`config.mk`:
```
export PLATFORM = ihp-sg13g2
export DESIGN_NAME = video_stream_gate
export DESIGN_NICKNAME = d
export VERILOG_FILES = /design/src/rtl/video_gate_pkg.sv /design/src/rtl/video_stream_gate.sv
export SDC_FILE = /design/constraint.sdc
export NUM_CORES = 1
export LEC_CHECK = 0
export ABC_AREA = 1
export BUFFER_PORTS_ARGS = -buffer_cell sg13g2_buf_2
export CORE_MARGIN = 17
export CORE_UTILIZATION = 28
export CTS_BUF_LIST = sg13g2_buf_8
export DETAILED_ROUTE_END_ITERATION = 10
export GPL_TIMING_DRIVEN = 0
export SLEW_MARGIN = 20
export SYNTH_ARGS = -nofsm -noshare
export SYNTH_HDL_FRONTEND = slang
export SYNTH_SLANG_ARGS = --single-unit
```
`constraint.sdc`:
```
create_clock -name s_axis_video_aclk -period 2.5 [get_ports s_axis_video_aclk]
set_clock_uncertainty 0.2 [all_clocks]
set_input_delay 0.25 -clock s_axis_video_aclk [delete_from_list [all_inputs] [get_ports s_axis_video_aclk]]
set_output_delay 0.25 -clock s_axis_video_aclk [all_outputs]
set_load 0.03 [all_outputs]
```
`src/rtl/video_gate_pkg.sv`:
```
// Shared types and default widths for the video stream gate.
package video_gate_pkg;

   localparam int unsigned DATA_W_DEF = 96;
   localparam int unsigned FCNT_W_DEF = 12;
   localparam int unsigned DROP_W     = 30;

   typedef enum logic [1:0] {
      IDLE  = 2'd0,
      ARMED = 2'd1,
      RUN   = 2'd2
   } gate_state_e;

endpackage : video_gate_pkg

```
`src/rtl/video_stream_gate.sv`:
```
// Frame-aligned gate on an AXI4-Stream video path: forwards whole frames between
// Start and Stop/limit, drops everything else with tready held high.
module video_stream_gate
   import video_gate_pkg::*;
#(
   parameter int unsigned DATA_W = DATA_W_DEF,
   parameter int unsigned FCNT_W = FCNT_W_DEF
) (
   input  logic              s_axis_video_aclk,
   input  logic              s_axis_video_aresetn,
   input  logic [DATA_W-1:0] VIDEO_IN_tdata,
   input  logic              VIDEO_IN_tlast,
   input  logic              VIDEO_IN_tuser,
   input  logic              VIDEO_IN_tvalid,
   output logic              VIDEO_IN_tready,
   output logic [DATA_W-1:0] VIDEO_OUT_tdata,
   output logic              VIDEO_OUT_tlast,
   output logic              VIDEO_OUT_tuser,
   output logic              VIDEO_OUT_tvalid,
   input  logic              VIDEO_OUT_tready,
   input  logic              Start,
   input  logic              Stop,
   input  logic [FCNT_W-1:0] FrameLimit,
   output logic              Busy,
   output logic [FCNT_W-1:0] FramesDone,
   output logic [DROP_W-1:0] DroppedBeats
);

   gate_state_e       state;
   logic              stop_pending;
   logic              hold_r;
   logic [FCNT_W-1:0] limit_r;
   logic [FCNT_W-1:0] frames_r;
   logic [DROP_W-1:0] dropped_r;

   logic limit_hit_c;
   logic fwd_dec_c;
   logic fwd_c;
   logic fwd_hs_c;
   logic drop_c;

   // Forward/drop decision; hold_r pins a stalled forward until its handshake.
   always_comb begin
      limit_hit_c = (limit_r != '0) && (frames_r == limit_r);
      fwd_dec_c   = 1'b0;
      case (state)
         IDLE:    fwd_dec_c = 1'b0;
         ARMED:   fwd_dec_c = VIDEO_IN_tuser;
         RUN:     fwd_dec_c = !VIDEO_IN_tuser || !(stop_pending || limit_hit_c);
         default: fwd_dec_c = 1'b0;
      endcase
      fwd_c = hold_r | fwd_dec_c;
   end

   assign VIDEO_OUT_tdata  = VIDEO_IN_tdata;
   assign VIDEO_OUT_tlast  = VIDEO_IN_tlast;
   assign VIDEO_OUT_tuser  = VIDEO_IN_tuser;
   assign VIDEO_OUT_tvalid = VIDEO_IN_tvalid & fwd_c;
   assign VIDEO_IN_tready  = fwd_c ? VIDEO_OUT_tready : 1'b1;

   assign fwd_hs_c = VIDEO_OUT_tvalid & VIDEO_OUT_tready;
   assign drop_c   = VIDEO_IN_tvalid & !fwd_c;

   assign Busy         = (state != IDLE);
   assign FramesDone   = frames_r;
   assign DroppedBeats = dropped_r;

   always_ff @(posedge s_axis_video_aclk or negedge s_axis_video_aresetn) begin
      if (!s_axis_video_aresetn) begin
         state        <= IDLE;
         stop_pending <= 1'b0;
         hold_r       <= 1'b0;
         limit_r      <= '0;
         frames_r     <= '0;
         dropped_r    <= '0;
      end else begin
         hold_r <= VIDEO_OUT_tvalid & ~VIDEO_OUT_tready;

         if (drop_c && (dropped_r != '1)) begin
            dropped_r <= dropped_r + DROP_W'(1);
         end

         case (state)
            IDLE: begin
               if (Start && !Stop) begin
                  state        <= ARMED;
                  frames_r     <= '0;
                  limit_r      <= FrameLimit;
                  stop_pending <= 1'b0;
               end
            end
            ARMED: begin
               // A Stop cannot abandon an SOF already offered downstream.
               if (fwd_hs_c && VIDEO_IN_tuser) begin
                  state    <= RUN;
                  frames_r <= FCNT_W'(1);
               end else if (Stop && !VIDEO_OUT_tvalid) begin
                  state <= IDLE;
               end
            end
            RUN: begin
               if (drop_c && VIDEO_IN_tuser) begin
                  state        <= IDLE;
                  stop_pending <= 1'b0;
               end else begin
                  if (Stop) begin
                     stop_pending <= 1'b1;
                  end
                  if (fwd_hs_c && VIDEO_IN_tuser) begin
                     frames_r <= frames_r + FCNT_W'(1);
                  end
               end
            end
            default: state <= IDLE;
         endcase
      end
   end

endmodule : video_stream_gate

```
== Word-level counts from Yosys, hierarchy flattened ==
Index checks and enable logic that the tools add are counted.

* Logic and storage cells: 63
* Flip-flop bits (word level): 58
* Memories: 0
* ROM bits: 0
* Bits in latches: 0
* Output and inout port bits: 143
* RAM bits: 0

* Magnitude comparators: 0
* Multiplexer cells: 16
* Multipliers: 0
* Reduce and logical (&&, ||, !) cells: 22
* Eq/ne operators: 11
* $add $sub $neg: 2
* Shift operators: 0
* Bitwise operators: 6
* Divide/modulo/power cells: 0

{| class="wikitable"
|+ Operators with widths
! operator !! count
|-
| $mux W12 || 4
|-
| $pmux W12 S3 || 1
|-
| $add A30 B1 Y30 const B || 1
|-
| $ne A30 B30 Y1 const B || 1
|-
| $add A12 B1 Y12 const B || 1
|-
| $eq A12 B12 Y1 || 1
|-
| $reduce_bool A12 Y1 || 1
|-
| $ne A2 B2 Y1 const B || 5
|-
| $mux W2 || 4
|-
| $logic_and A1 B1 Y1 || 6
|-
| $ne A3 B3 Y1 const B || 2
|-
| $pmux W2 S3 || 1
|-
| $reduce_and A3 Y1 || 2
|-
| $logic_not A1 Y1 || 5
|-
| $reduce_and A5 Y1 || 1
|-
| $and A1 B1 Y1 || 4
|-
| $mux W1 || 4
|-
| $pmux W1 S2 || 2
|-
| $reduce_bool A2 Y1 || 2
|-
| $reduce_bool A3 Y1 || 1
|-
| $eq A2 B1 Y1 const B || 1
|-
| $eq A2 B2 Y1 const B || 1
|-
| $logic_not A2 Y1 || 1
|-
| $logic_or A1 B1 Y1 || 2
|-
| other kinds (3) || 3
|}

== Longest topological paths before layout ==
Gate-level depths: netlist (run 1).

* Depth after elaboration: 13
* Depth in mapped cells: 15

== Worst setup path before layout (run 1) ==
OpenSTA, ideal clock, no wires.

* Kind: register to register
* Start: register dropped_r[0] (netlist: DroppedBeats[0])
* End: register dropped_r[27] (netlist: DroppedBeats[27])
* Data arrival time: 2.178 ns
* Buffers on the path: 1
* Stages on the path, launching flop included: 15
* Path slack: 0.003 ns
* Period minus slack after synthesis: 2.497 ns
* Path through: dfrbpq_1 nand3_1 nor3_2 nand4_1 nor3_2 nand4_1 nor3_2 nand4_1 nor3_2 nand4_1 nor3_2 nor2b_2 buf_4 nand2_1 nand2_1

* Word-level cells in the longest chain between the ends: 2
* Elaborated cells on any way between the ends: 3

{| class="wikitable"
|+ Ends and longest elaborated chain
! what !! RTL line !! source
|-
| start: declaration || video_stream_gate.sv:34 || <nowiki>logic [DROP_W-1:0] dropped_r;</nowiki>
|-
| start signal: assignment || video_stream_gate.sv:80 || <nowiki>dropped_r <= dropped_r + DROP_W'(1);</nowiki>
|-
| branches (longest 2 deep; another with $add A30 B1 Y30) || -- ||
|}

Parallel ways; which one is timed is not known.
A chain may end at the register's enable or synchronous reset.

== Worst setup path in the final report (run 1) ==
* Start: register dropped_r[2] (netlist: DroppedBeats[2])
* End: register dropped_r[5] (netlist: DroppedBeats[5])

The elaborated chain is that of the path after synthesis.

==> results of run 1 <==
## worst max-delay path: stages, from the launching register on
cell      delay (ns)
dfrbpq_2        0.19
nand3_1         0.12
nor3_2          0.11
nand4_1         0.18
nor3_2          0.13
buf_1           0.10
nand3_1         0.12
nor3_2          0.12
nand3_1         0.12
nor3_1          0.12
nand3_1         0.12
nor3_2          0.11
nand4_1         0.12
buf_2           0.12
buf_8           0.08
buf_16          0.07
buf_1           0.08
nand2_2         0.03
nor2b_1         0.08
## power groups by stage
stage	logic [uW]	clock network (uW)	registers [uW]
after floorplan	309	0	1550
after detailed placement	550	0	1520
after global routing	690	836	1520
final	632	781	1500
after global placement	533	0	1520
after CTS	590	792	1500
## layout make-up
cell class                      instances  area (um2)
Timing Repair Buffer                  238        2260
Clock inverter                          6        32.7
Fill cell                            1390       12900
Inverter                               42         229
Clock buffer                           17         401
Sequential cell                        58        2850
Multi-Input combinational cell        266        2610
Buffer                                108         869
## cells by family (layout without fill, tap and decap cells)
group | after synthesis | count (layout)
simple gates | 189 | 189
mux | 10 | 10
xor+xnor | 18 | 18
flops | 58 | 58
buf+inv | 150 | 411
compound gates | 49 | 49
## metal layers
| metal | GRT usage | vias to the layer above |
|---|---|---|
| Metal1 | - | 1979 |
| Metal2 | 0.170 | 1594 |
| Metal4 | 0.00145 | 0 |
| Metal5 | 0 | - |
| Metal3 | 0.118 | 67 |
## what timing repair did
item / CTS / global route
pin swaps: 16 / 30
gates resized for setup: 17 / 49
hold buffers: 4 / 2
hold endpoints to repair: 4 / 2
setup buffers: 47 / 16
gates cloned: 0 / 0
setup endpoints to repair: 30 / 36
## flip-flops by register name, indices dropped and copies added (netlist names)
| signal | cells |
|---|---|
| DroppedBeats | 30 |
| FramesDone | 12 |
| limit_r | 12 |
| state | 2 |
| hold_r | 1 |
| stop_pending | 1 |
## synthesized netlist by cell type
master,instances,area share
nand2b_1,5,0.0071
buf_2,2,0.0029
and2_1,7,0.010
a22oi_1,6,0.010
nor3_1,9,0.013
nand2_1,94,0.11
nor3_2,6,0.015
a21oi_1,25,0.036
buf_4,2,0.0046
inv_1,42,0.036
nand3_1,11,0.016
nor2b_2,1,0.0020
nand4_1,7,0.012
mux2_1,10,0.029
xnor2_1,10,0.023
nor4_1,4,0.0069
nor2b_1,10,0.014
nor2_1,30,0.034
o21ai_1,16,0.023
buf_1,104,0.12
a21o_1,2,0.0040
dfrbpq_1,58,0.45
and3_1,2,0.0040
xor2_1,8,0.018
nand3b_1,3,0.0060
## through the flow
stage	instance area (um2)	TNS [ns]	utilization	worst slack, ns
final	9250	0	0.417	0.0566
after global routing	9250	-3.62	0.417	-0.159
after CTS	8820	-0.308	0.398	-0.0263
after detailed placement	7940	-14.90	0.359	-0.598
after global placement	7810	-10.09	0.353	-0.374
after floorplan	6350	0	-	0.00257
## layout by cell type, fill, tap and decap left out
| cell | Yosys | final |
|---|---|---|
| buf_1 | 104 | 164 |
| buf_2 | 2 | 164 |
| nand2_1 | 94 | 65 |
| dfrbpq_1 | 58 | 55 |
| inv_1 | 42 | 48 |
| nor2_1 | 30 | 29 |
| nand2_2 | 0 | 29 |
| a21oi_1 | 25 | 24 |
| buf_8 | 0 | 23 |
| o21ai_1 | 16 | 16 |
| nand3_1 | 11 | 11 |
| xnor2_1 | 10 | 10 |
| mux2_1 | 10 | 10 |
| nor3_1 | 9 | 8 |
| xor2_1 | 8 | 8 |
| nor2b_1 | 10 | 8 |
| nand4_1 | 7 | 7 |
| nor3_2 | 6 | 7 |
| and2_1 | 7 | 7 |
| a22oi_1 | 6 | 6 |
| dlygate4sd3_1 | 0 | 6 |
| nand2b_1 | 5 | 5 |
| nor4_1 | 4 | 4 |
| buf_16 | 0 | 4 |
| dfrbpq_2 | 0 | 3 |
| nor2b_2 | 1 | 3 |
| nand3b_1 | 3 | 3 |
| a21o_1 | 2 | 2 |
| buf_4 | 2 | 2 |
| and3_1 | 2 | 2 |
| nor2_2 | 0 | 1 |
| a21oi_2 | 0 | 1 |
## how the worst max path moves through the flow
| stage | startpoint | to | slack (ns) | depth (start not counted) |
|---|---|---|---|---|
| after global routing | DroppedBeats[2] | DroppedBeats[6] | -0.16 | 18 |
| after detailed placement | DroppedBeats[0] | DroppedBeats[16] | -0.60 | 16 |
| after floorplan | DroppedBeats[0] | DroppedBeats[27] | 0.003 | 14 |
| after global placement | DroppedBeats[0] | DroppedBeats[18] | -0.37 | 15 |
| after CTS | DroppedBeats[2] | DroppedBeats[12] | -0.03 | 16 |
| final | DroppedBeats[2] | DroppedBeats[5] | 0.06 | 18 |
==> impl_metrics.tcl, run 1 <==
set metrics [dict create \
    p_clk_frac 0.268 \
    rsz0062_at_grt "true" \
    setup_viol 0 \
    switching_share 0.243 \
    hold_end "hold_r" \
    finalCritPeriodShare 0.977 \
    dr.pass1.iters 4 \
    synth_seq_area_share 0.447 \
    cap_viol_max_count 0 \
    p_per_area_nw_per_um2 315 \
    whs_path_depth 3 \
    reg2reg_slack_ns 0.06 \
    synth_comb_area_leader "simple AND/OR/NAND/NOR gates" \
    seq_power_share 0.515 \
    syn-mean-instance-area_um2 13.4 \
    die_w_um 185 \
    nNetsFinal 847 \
    grt.overflow.total 0 \
    failed_checks "fanout limit" \
    yosys_warnings 1 \
    crit_fanout 3 \
    routed-wl-metal3_um 8570 \
    cts_made_buffers 17 \
    grt_pass1_wl_um 27000 \
    clock-sinks 58 \
    syn_area_um2 6350 \
    wl_um 18500 \
    hold_slack_ns 0.0137 \
    synthMuxAreaShare 0.0286 \
    p_sw_uw 709 \
    synth_compound_gate_area_share 0.0728 \
    wl_metal4_um 381 \
    hpwl_um 14900 \
    ir_worst_vdd_mv 6.14 \
    nWellTaps 0 \
    drc 0 \
    start_util 0.287 \
    yosys.area_share.xor_xnor 0.0411 \
    hp-start "VIDEO_IN_tvalid" \
    rr_endpoint "DroppedBeats[5]" \
    ys_seq_elements 58 \
    p_int_uw 2210 \
    combPwrFrac 0.217 \
    die_area_um2 34100 \
    final_hold_viol_count 0 \
    cts_root_buf "buf_8" \
    p_total_uw 2920 \
    cp_data_arrival_time_ns 2.35 \
    r2r_cells 18 \
    grt_use_total 0.0711 \
    layoutNonFillerInstCount 735 \
    io_pins 259 \
    placed_cells 653 \
    max_slew_margin 0.889 \
    synthCells 474 \
    fmax_mhz 409 \
    clk_latency_ns 0.23 \
    antenna_found_initial 0 \
    io_buffers 161 \
    r2r_start "DroppedBeats[2]" \
    clockBufferDepth 2 \
    grt_max_degree 17 \
    critPathRequiredTime_ns 2.41 \
    worst_pin_slew_ns 0.279 \
    grt_pass1_vias 3790 \
    clkSlewWorstSetupHoldPaths_ns 0.03 \
    finalCriticalPeriod_ns 2.44 \
    cts_tree "done" \
    wl_per_cell_um 25.1 \
    drv_fanout 1 \
    critPathLaunchType "flop" \
    place_congestion 0.639 \
    highest_layer "Metal4" \
    coreArea_um2 22100 \
    die_y_um 185 \
    cts-htree-levels 4 \
    drt-initial-drc-count 182 \
    synth_fp_nets 590 \
    metal2_length_um 9530 \
    ys_types 25 \
    endpoint_kind "flop" \
    vias_per_cell 4.95 \
    drv_slew 0 \
    syn_to_final_growth_pct 45.6 \
    status "finished with violations" \
    p_leak_uw 0.867 \
    worst-setup-path-type "reg -> reg" \
    yosys.area_share.simple 0.248 \
    antenna_cells 0 \
    rows 39 \
    via_count 3640 \
    holdCritPathClass "in -> reg" \
    drive_gt1_frac 0.322 \
    antenna_left 0 \
]
(Power assumes the default switching activity.)
==> run 2, diff against run 1 <==
Settings changed: CORE_UTILIZATION 28 to 37, PLACE_DENSITY set to 0.73.
==> run 2 against run 1 <==
The flow still finishes with violations (fanout limit). Maximum frequency up 1.8%. Critical path depth down 1. Register-to-register slack better by 0.04 ns. Highest routed layer unchanged. Sequential share of layout area up 0.69 points. Critical endpoint is now DroppedBeats[7]. Via count up 6.0%. Count of clock-buffer cells in the layout unchanged. Global-route usage up 2.3 points. Clock power about the same.
==> impl_metrics.tcl, run 2 (synthesis gave the netlist of run 1 again) <==
set metrics [dict create \
    finalCritPeriodShare 0.960 \
    highest_layer "Metal4" \
    routed-wl-metal3_um 8750 \
    cap_viol_max_count 0 \
    die_y_um 165 \
    wl_metal4_um 774 \
    antenna_cells 0 \
    layoutNonFillerInstCount 738 \
    vias_per_cell 5.23 \
    clk_latency_ns 0.23 \
    final_hold_viol_count 0 \
    antenna_found_initial 0 \
    wl_per_cell_um 25.7 \
    status "finished with violations" \
    p_leak_uw 0.547 \
    metal2_length_um 9460 \
    clockBufferDepth 2 \
    placed_cells 654 \
    p_per_area_nw_per_um2 324 \
    setup_viol 0 \
    hpwl_um 14800 \
    cp_data_arrival_time_ns 2.30 \
    drc 0 \
    wl_um 19000 \
    syn_to_final_growth_pct 42.5 \
    antenna_left 0 \
    failed_checks "fanout limit" \
    drt-initial-drc-count 247 \
    critPathRequiredTime_ns 2.40 \
    holdCritPathClass "in -> reg" \
    r2r_start "DroppedBeats[0]" \
    setup_slack_ns 0.0999 \
    hold_end "hold_r" \
    io_pins 259 \
    grt.overflow.total 0 \
    place_congestion 0.666 \
    fmax_mhz 417 \
    cts_tree "done" \
    cts_made_buffers 17 \
    coreArea_um2 16800 \
    drv_fanout 1 \
    cts_root_buf "buf_8" \
    reg2reg_slack_ns 0.1 \
    largest_reg_flops 30 \
    drv_slew 0 \
    ir_worst_vdd_mv 5.30 \
    io_buffers 161 \
    rows 34 \
    startpoint "DroppedBeats[0]" \
    grt_pass1_vias 3954 \
    clkSlewWorstSetupHoldPaths_ns 0.03 \
    layout_common_cells "buf_1, buf_2, nand2_1" \
    finalInstanceArea_um2 9050 \
    dr.pass1.iters 4 \
    fin_tns_setup_ns 0 \
    clock-sinks 58 \
    worst-setup-path-type "reg -> reg" \
    start_util 0.379 \
    crit_fanout 8 \
    drive_gt1_frac 0.286 \
    finalCriticalPeriod_ns 2.40 \
    grt_max_degree 17 \
    nNetsFinal 850 \
    fin_util 0.539 \
    dp_slack_ns -0.562 \
    grt_use_total 0.0940 \
    die_w_um 165 \
    endpoint_kind "flop" \
    r2r_cells 17 \
    via_count 3860 \
    final_common_cell "buf_1" \
    cts-htree-levels 4 \
    max_slew_margin 0.893 \
    hp-start "VIDEO_IN_tvalid" \
    critPathLaunchType "flop" \
    whs_path_depth 3 \
    dpl-instance-area_um2 7950 \
    nWellTaps 0 \
    die_area_um2 27200 \
    rr_endpoint "DroppedBeats[7]" \
    grt_pass1_wl_um 28100 \
    worst_pin_slew_ns 0.269 \
]
run 2: changes by cell type in the layout (fill, tap and decap cells not counted), sizes merged:
| cell | delta |
|---|---|
| dlygate4sd3 | -1 |
| buf | +4 |
run 2: how the worst max path moves through the flow:
| stage | to | slack (ns) |
|---|---|---|
| CTS | DroppedBeats[7] | -0.02 |
| detailed placement | DroppedBeats[27] | -0.56 |
| floorplan | DroppedBeats[27] | 0.003 |
| global placement | DroppedBeats[21] | -0.31 |
| global route | DroppedBeats[5] | -0.03 |
| finish | DroppedBeats[7] | 0.1 |
run 2: what timing repair did:
item,CTS,global route
pin swaps,20,22
hold endpoints to repair,4,1
endpoints found under the setup margin,30,35
gates resized for setup,22,12
gates cloned,0,0
setup buffers,60,7
hold buffers,4,1
run 2: routing by layer:
layer,GRT usage,vias up
Metal4,0.00575,0
Metal3,0.149,149
Metal2,0.231,1717
Metal5,0,-
Metal1,-,1994
run 2: per-stage QoR:
| stage | hold slack, ns | total power (uW) |
|---|---|---|
| 6_report | 0.0153 | 2930 |
| 5_1_grt | 0.00168 | 3050 |
| 4_1_cts | 0.00654 | 2920 |
| 3_5_place_dp | 0.0891 | 2070 |
| 3_3_place_gp | 0.0900 | 2040 |
| 2_1_floorplan | 0.0854 | 1860 |
run 2: worst max-delay path, cell delays in order (launching register included):
cell and delay (ns):
dfrbpq_2 0.18, nand3_1 0.11, nor3_2 0.11, nand4_1 0.17, nor3_2 0.16, nand3_1 0.16, nor3_2 0.11, nand3_1 0.15
nor3_2 0.11, nand3_1 0.11, nor3_2 0.10, nand4_1 0.13, buf_2 0.12, buf_1 0.08, buf_2 0.08, buf_8 0.08
nand2_2 0.03, nor2b_1 0.09
run 2: layout make-up:
type / instances / area, um2
sequential: 58 / 2850
fill: 941 / 7730
timing repair buffer: 241 / 2180
clock inverter: 6 / 32.7
inverter: 42 / 229
buffer: 108 / 842
clock buffer: 17 / 401
multi-input combinational: 266 / 2520
run 2: power by group:
| part | total, uW | internal [uW] | switching (uW) |
|---|---|---|---|
| clock | 782 | 500 | 282 |
| combinational | 644 | 275 | 369 |
| sequential | 1500 | 1430 | 72.7 |
| total | 2930 | 2210 | 723 |
==> run 3, diff against run 2 <==
Settings changed: ABC_AREA 1 to unset, PLACE_DENSITY 0.73 to 0.74.
==> run 3 against run 2 <==
Worst hold slack improved by 0.0014 ns. Cell count shrank 20%. Synthesized cell count decreased by 19%. Global-route usage fell by 1.0 points. Clock power decreased by 0.6%. Critical path type unchanged. Routed wire length shrank 14%. Sequential power increased by 4%. Sequential share of layout area up 3.5 points. The run still ends with fanout limit unresolved.
==> impl_metrics.tcl, run 3 <==
set metrics [dict create \
    place_congestion 0.630 \
    nNetsFinal 704 \
    rsz0062_at_grt "false" \
    multi_input_area_um2 2230 \
    grt_pass1_wl_um 24100 \
    clock-sinks 58 \
    dr.pass1.iters 4 \
    nWellTaps 0 \
    io_buffers 161 \
    syn-mean-instance-area_um2 15.7 \
    drt-initial-drc-count 191 \
    die_w_um 161 \
    fmax_mhz 438 \
    slowest_stage "or3_2" \
    critical_path.cell_chain "buf_2 -> buf_1 -> xnor2_1 -> nand4_1 -> nor4_2 -> a21oi_2 -> or3_2 -> buf_8 -> buf_2 -> buf_8 -> buf_1 -> nor3_1 -> xnor2_1" \
    syn_to_final_growth_pct 35.2 \
    cts_root_buf "buf_8" \
    layout_common_cells "buf_2, buf_1, dfrbpq_1" \
    clockBufferDepth 2 \
    drc 0 \
    yosys_warnings 1 \
    wl_per_cell_um 27.5 \
    cp_top_family "buffers and inverters" \
    grt_pass1_vias 3307 \
    critPathLaunchType "flop" \
    synth_flop_cell "dfrbpq_1" \
    ys_types 28 \
    die_y_um 161 \
    final_common_cell "buf_2" \
    worst_pin_slew_ns 0.635 \
    antenna_cells 0 \
    finalCriticalPeriod_ns 2.28 \
    final_hold_viol_count 0 \
    grt_max_degree 17 \
    drv_slew 0 \
    start_util 0.379 \
    worst-setup-path-type "reg -> reg" \
    ys_seq_elements 58 \
    yosysTopAreaCell "dfrbpq_1" \
    failed_checks "fanout limit" \
    p_leak_uw 0.541 \
    clk_latency_ns 0.22 \
    coreArea_um2 15900 \
    synth_seq_area_share 0.473 \
    die_area_um2 26100 \
    synth_area_leaders "dfrbpq_1, buf_1, xnor2_1, mux2_1, nand3_1" \
    wl_um 16300 \
    r2r_cells 13 \
    cts_made_buffers 17 \
    cp_data_arrival_time_ns 2.17 \
    setup_viol 0 \
    clkSlewWorstSetupHoldPaths_ns 0.03 \
    critPathMaxStageDelay_ns 0.20 \
    p_per_area_nw_per_um2 369 \
    hpwl_um 13800 \
    synthCells 383 \
    grt.overflow.total 0 \
    drive_gt1_frac 0.324 \
    io_pins 259 \
    drv_fanout 1 \
    cts-htree-levels 4 \
    yosysMostFrequentCell "buf_1" \
    regArea_um2 2840 \
    antenna_left 0 \
    p_total_uw 3000 \
    cap_viol_max_count 0 \
    whs_path_depth 2 \
    critPathRequiredTime_ns 2.39 \
    grt_use_total 0.0837 \
    yosys.area.top_type_share 0.473 \
    vias_per_cell 5.34 \
    max_slew_margin 0.747 \
    syn_area_um2 6010 \
    fillers 900 \
    antenna_found_initial 0 \
    ir_worst_vdd_mv 6.84 \
    finalCritPeriodShare 0.914 \
    synth_common_cells "buf_1, dfrbpq_1, xnor2_1" \
    via_count 3164 \
    fin_util 0.512 \
    endpoint_kind "flop" \
    crit_cells 13 \
    synth_fp_nets 499 \
    crit_buf_inv 6 \
    fin_tns_setup_ns 0 \
    holdCritPathClass "in -> reg" \
    rows 33 \
    status "finished with violations" \
    largest_reg_flops 30 \
    crit_fanout 8 \
    cts_tree "done" \
]
run 3: logic make-up (layout without fill, tap and decap cells):
kind of cell | Yosys count | after routing | share of synthesized area
compound gates | 34 | 34 | 0.0531
xor+xnor | 40 | 40 | 0.0966
buf+inv | 130 | 339 | 0.159
flops | 58 | 58 | 0.473
mux | 13 | 13 | 0.0392
simple gates | 108 | 108 | 0.180
run 3: where the power goes:
part	total, uW	switching [uW]	internal [uW]
combinational	656	389	267
sequential	1560	104	1460
clock	777	276	500
run 3: routing by layer:
layer / wire length (um) / track usage / vias to the layer above
Metal5: 0 / 0 / -
Metal4: 310 / 0.000876 / 0
Metal3: 6840 / 0.126 / 75
Metal2: 9150 / 0.219 / 1424
Metal1: - / - / 1665
run 3: final cells by class:
cell class / count / share of cell area
Buffer: 110 / 0.104
Sequential cell: 58 / 0.350
Timing Repair Buffer: 186 / 0.205
Clock inverter: 6 / 0.00402
Clock buffer: 17 / 0.0493
Multi-Input combinational cell: 195 / 0.275
Inverter: 20 / 0.0134
run 3: stage by stage:
stage                     cells  setup slack, ns  cell area [um2]  hold WS (ns)
final                       592            0.216             8130        0.0167
after global routing        592           0.0222             8130      -0.00285
after CTS                   587           0.0273             8060       0.00535
after detailed placement    563           0.0437             7610        0.0847
after global placement      544            0.523             7470        0.0807
after floorplan             383            0.687             6010        0.0769
run 3: repair_timing:
item | 4_1_cts | 5_1_grt
gates resized for setup | 0 | 3
hold endpoints to repair | 1 | 1
setup endpoints to repair | 0 | 8
setup buffers | 0 | 4
hold buffers | 1 | 1
run 3: worst paths after layout:
| kind | startpoint | to | slack (ns) |
|---|---|---|---|
| max in group asynchronous | s_axis_video_aresetn | DroppedBeats[26] | 1.32 |
| max reg2reg | FramesDone[3] | DroppedBeats[23] | 0.22 |
| min in group asynchronous | s_axis_video_aresetn | DroppedBeats[8] | 0.37 |
| min reg2reg | DroppedBeats[12] | DroppedBeats[12] | 0.09 |
| min | FrameLimit[9] | limit_r[9] | 0.02 |
| max | FramesDone[3] | DroppedBeats[23] | 0.22 |
run 3: worst reg2reg max path: cells and delay by family, from the launching register on:
family                 cells  stage delay [ns]
AO/OA/AOI/OAI              1             0.10
XOR/XNOR                   2             0.25
buffers and inverters      6             0.72
flip-flops                 1             0.18
AND/OR/NAND/NOR            4             0.71
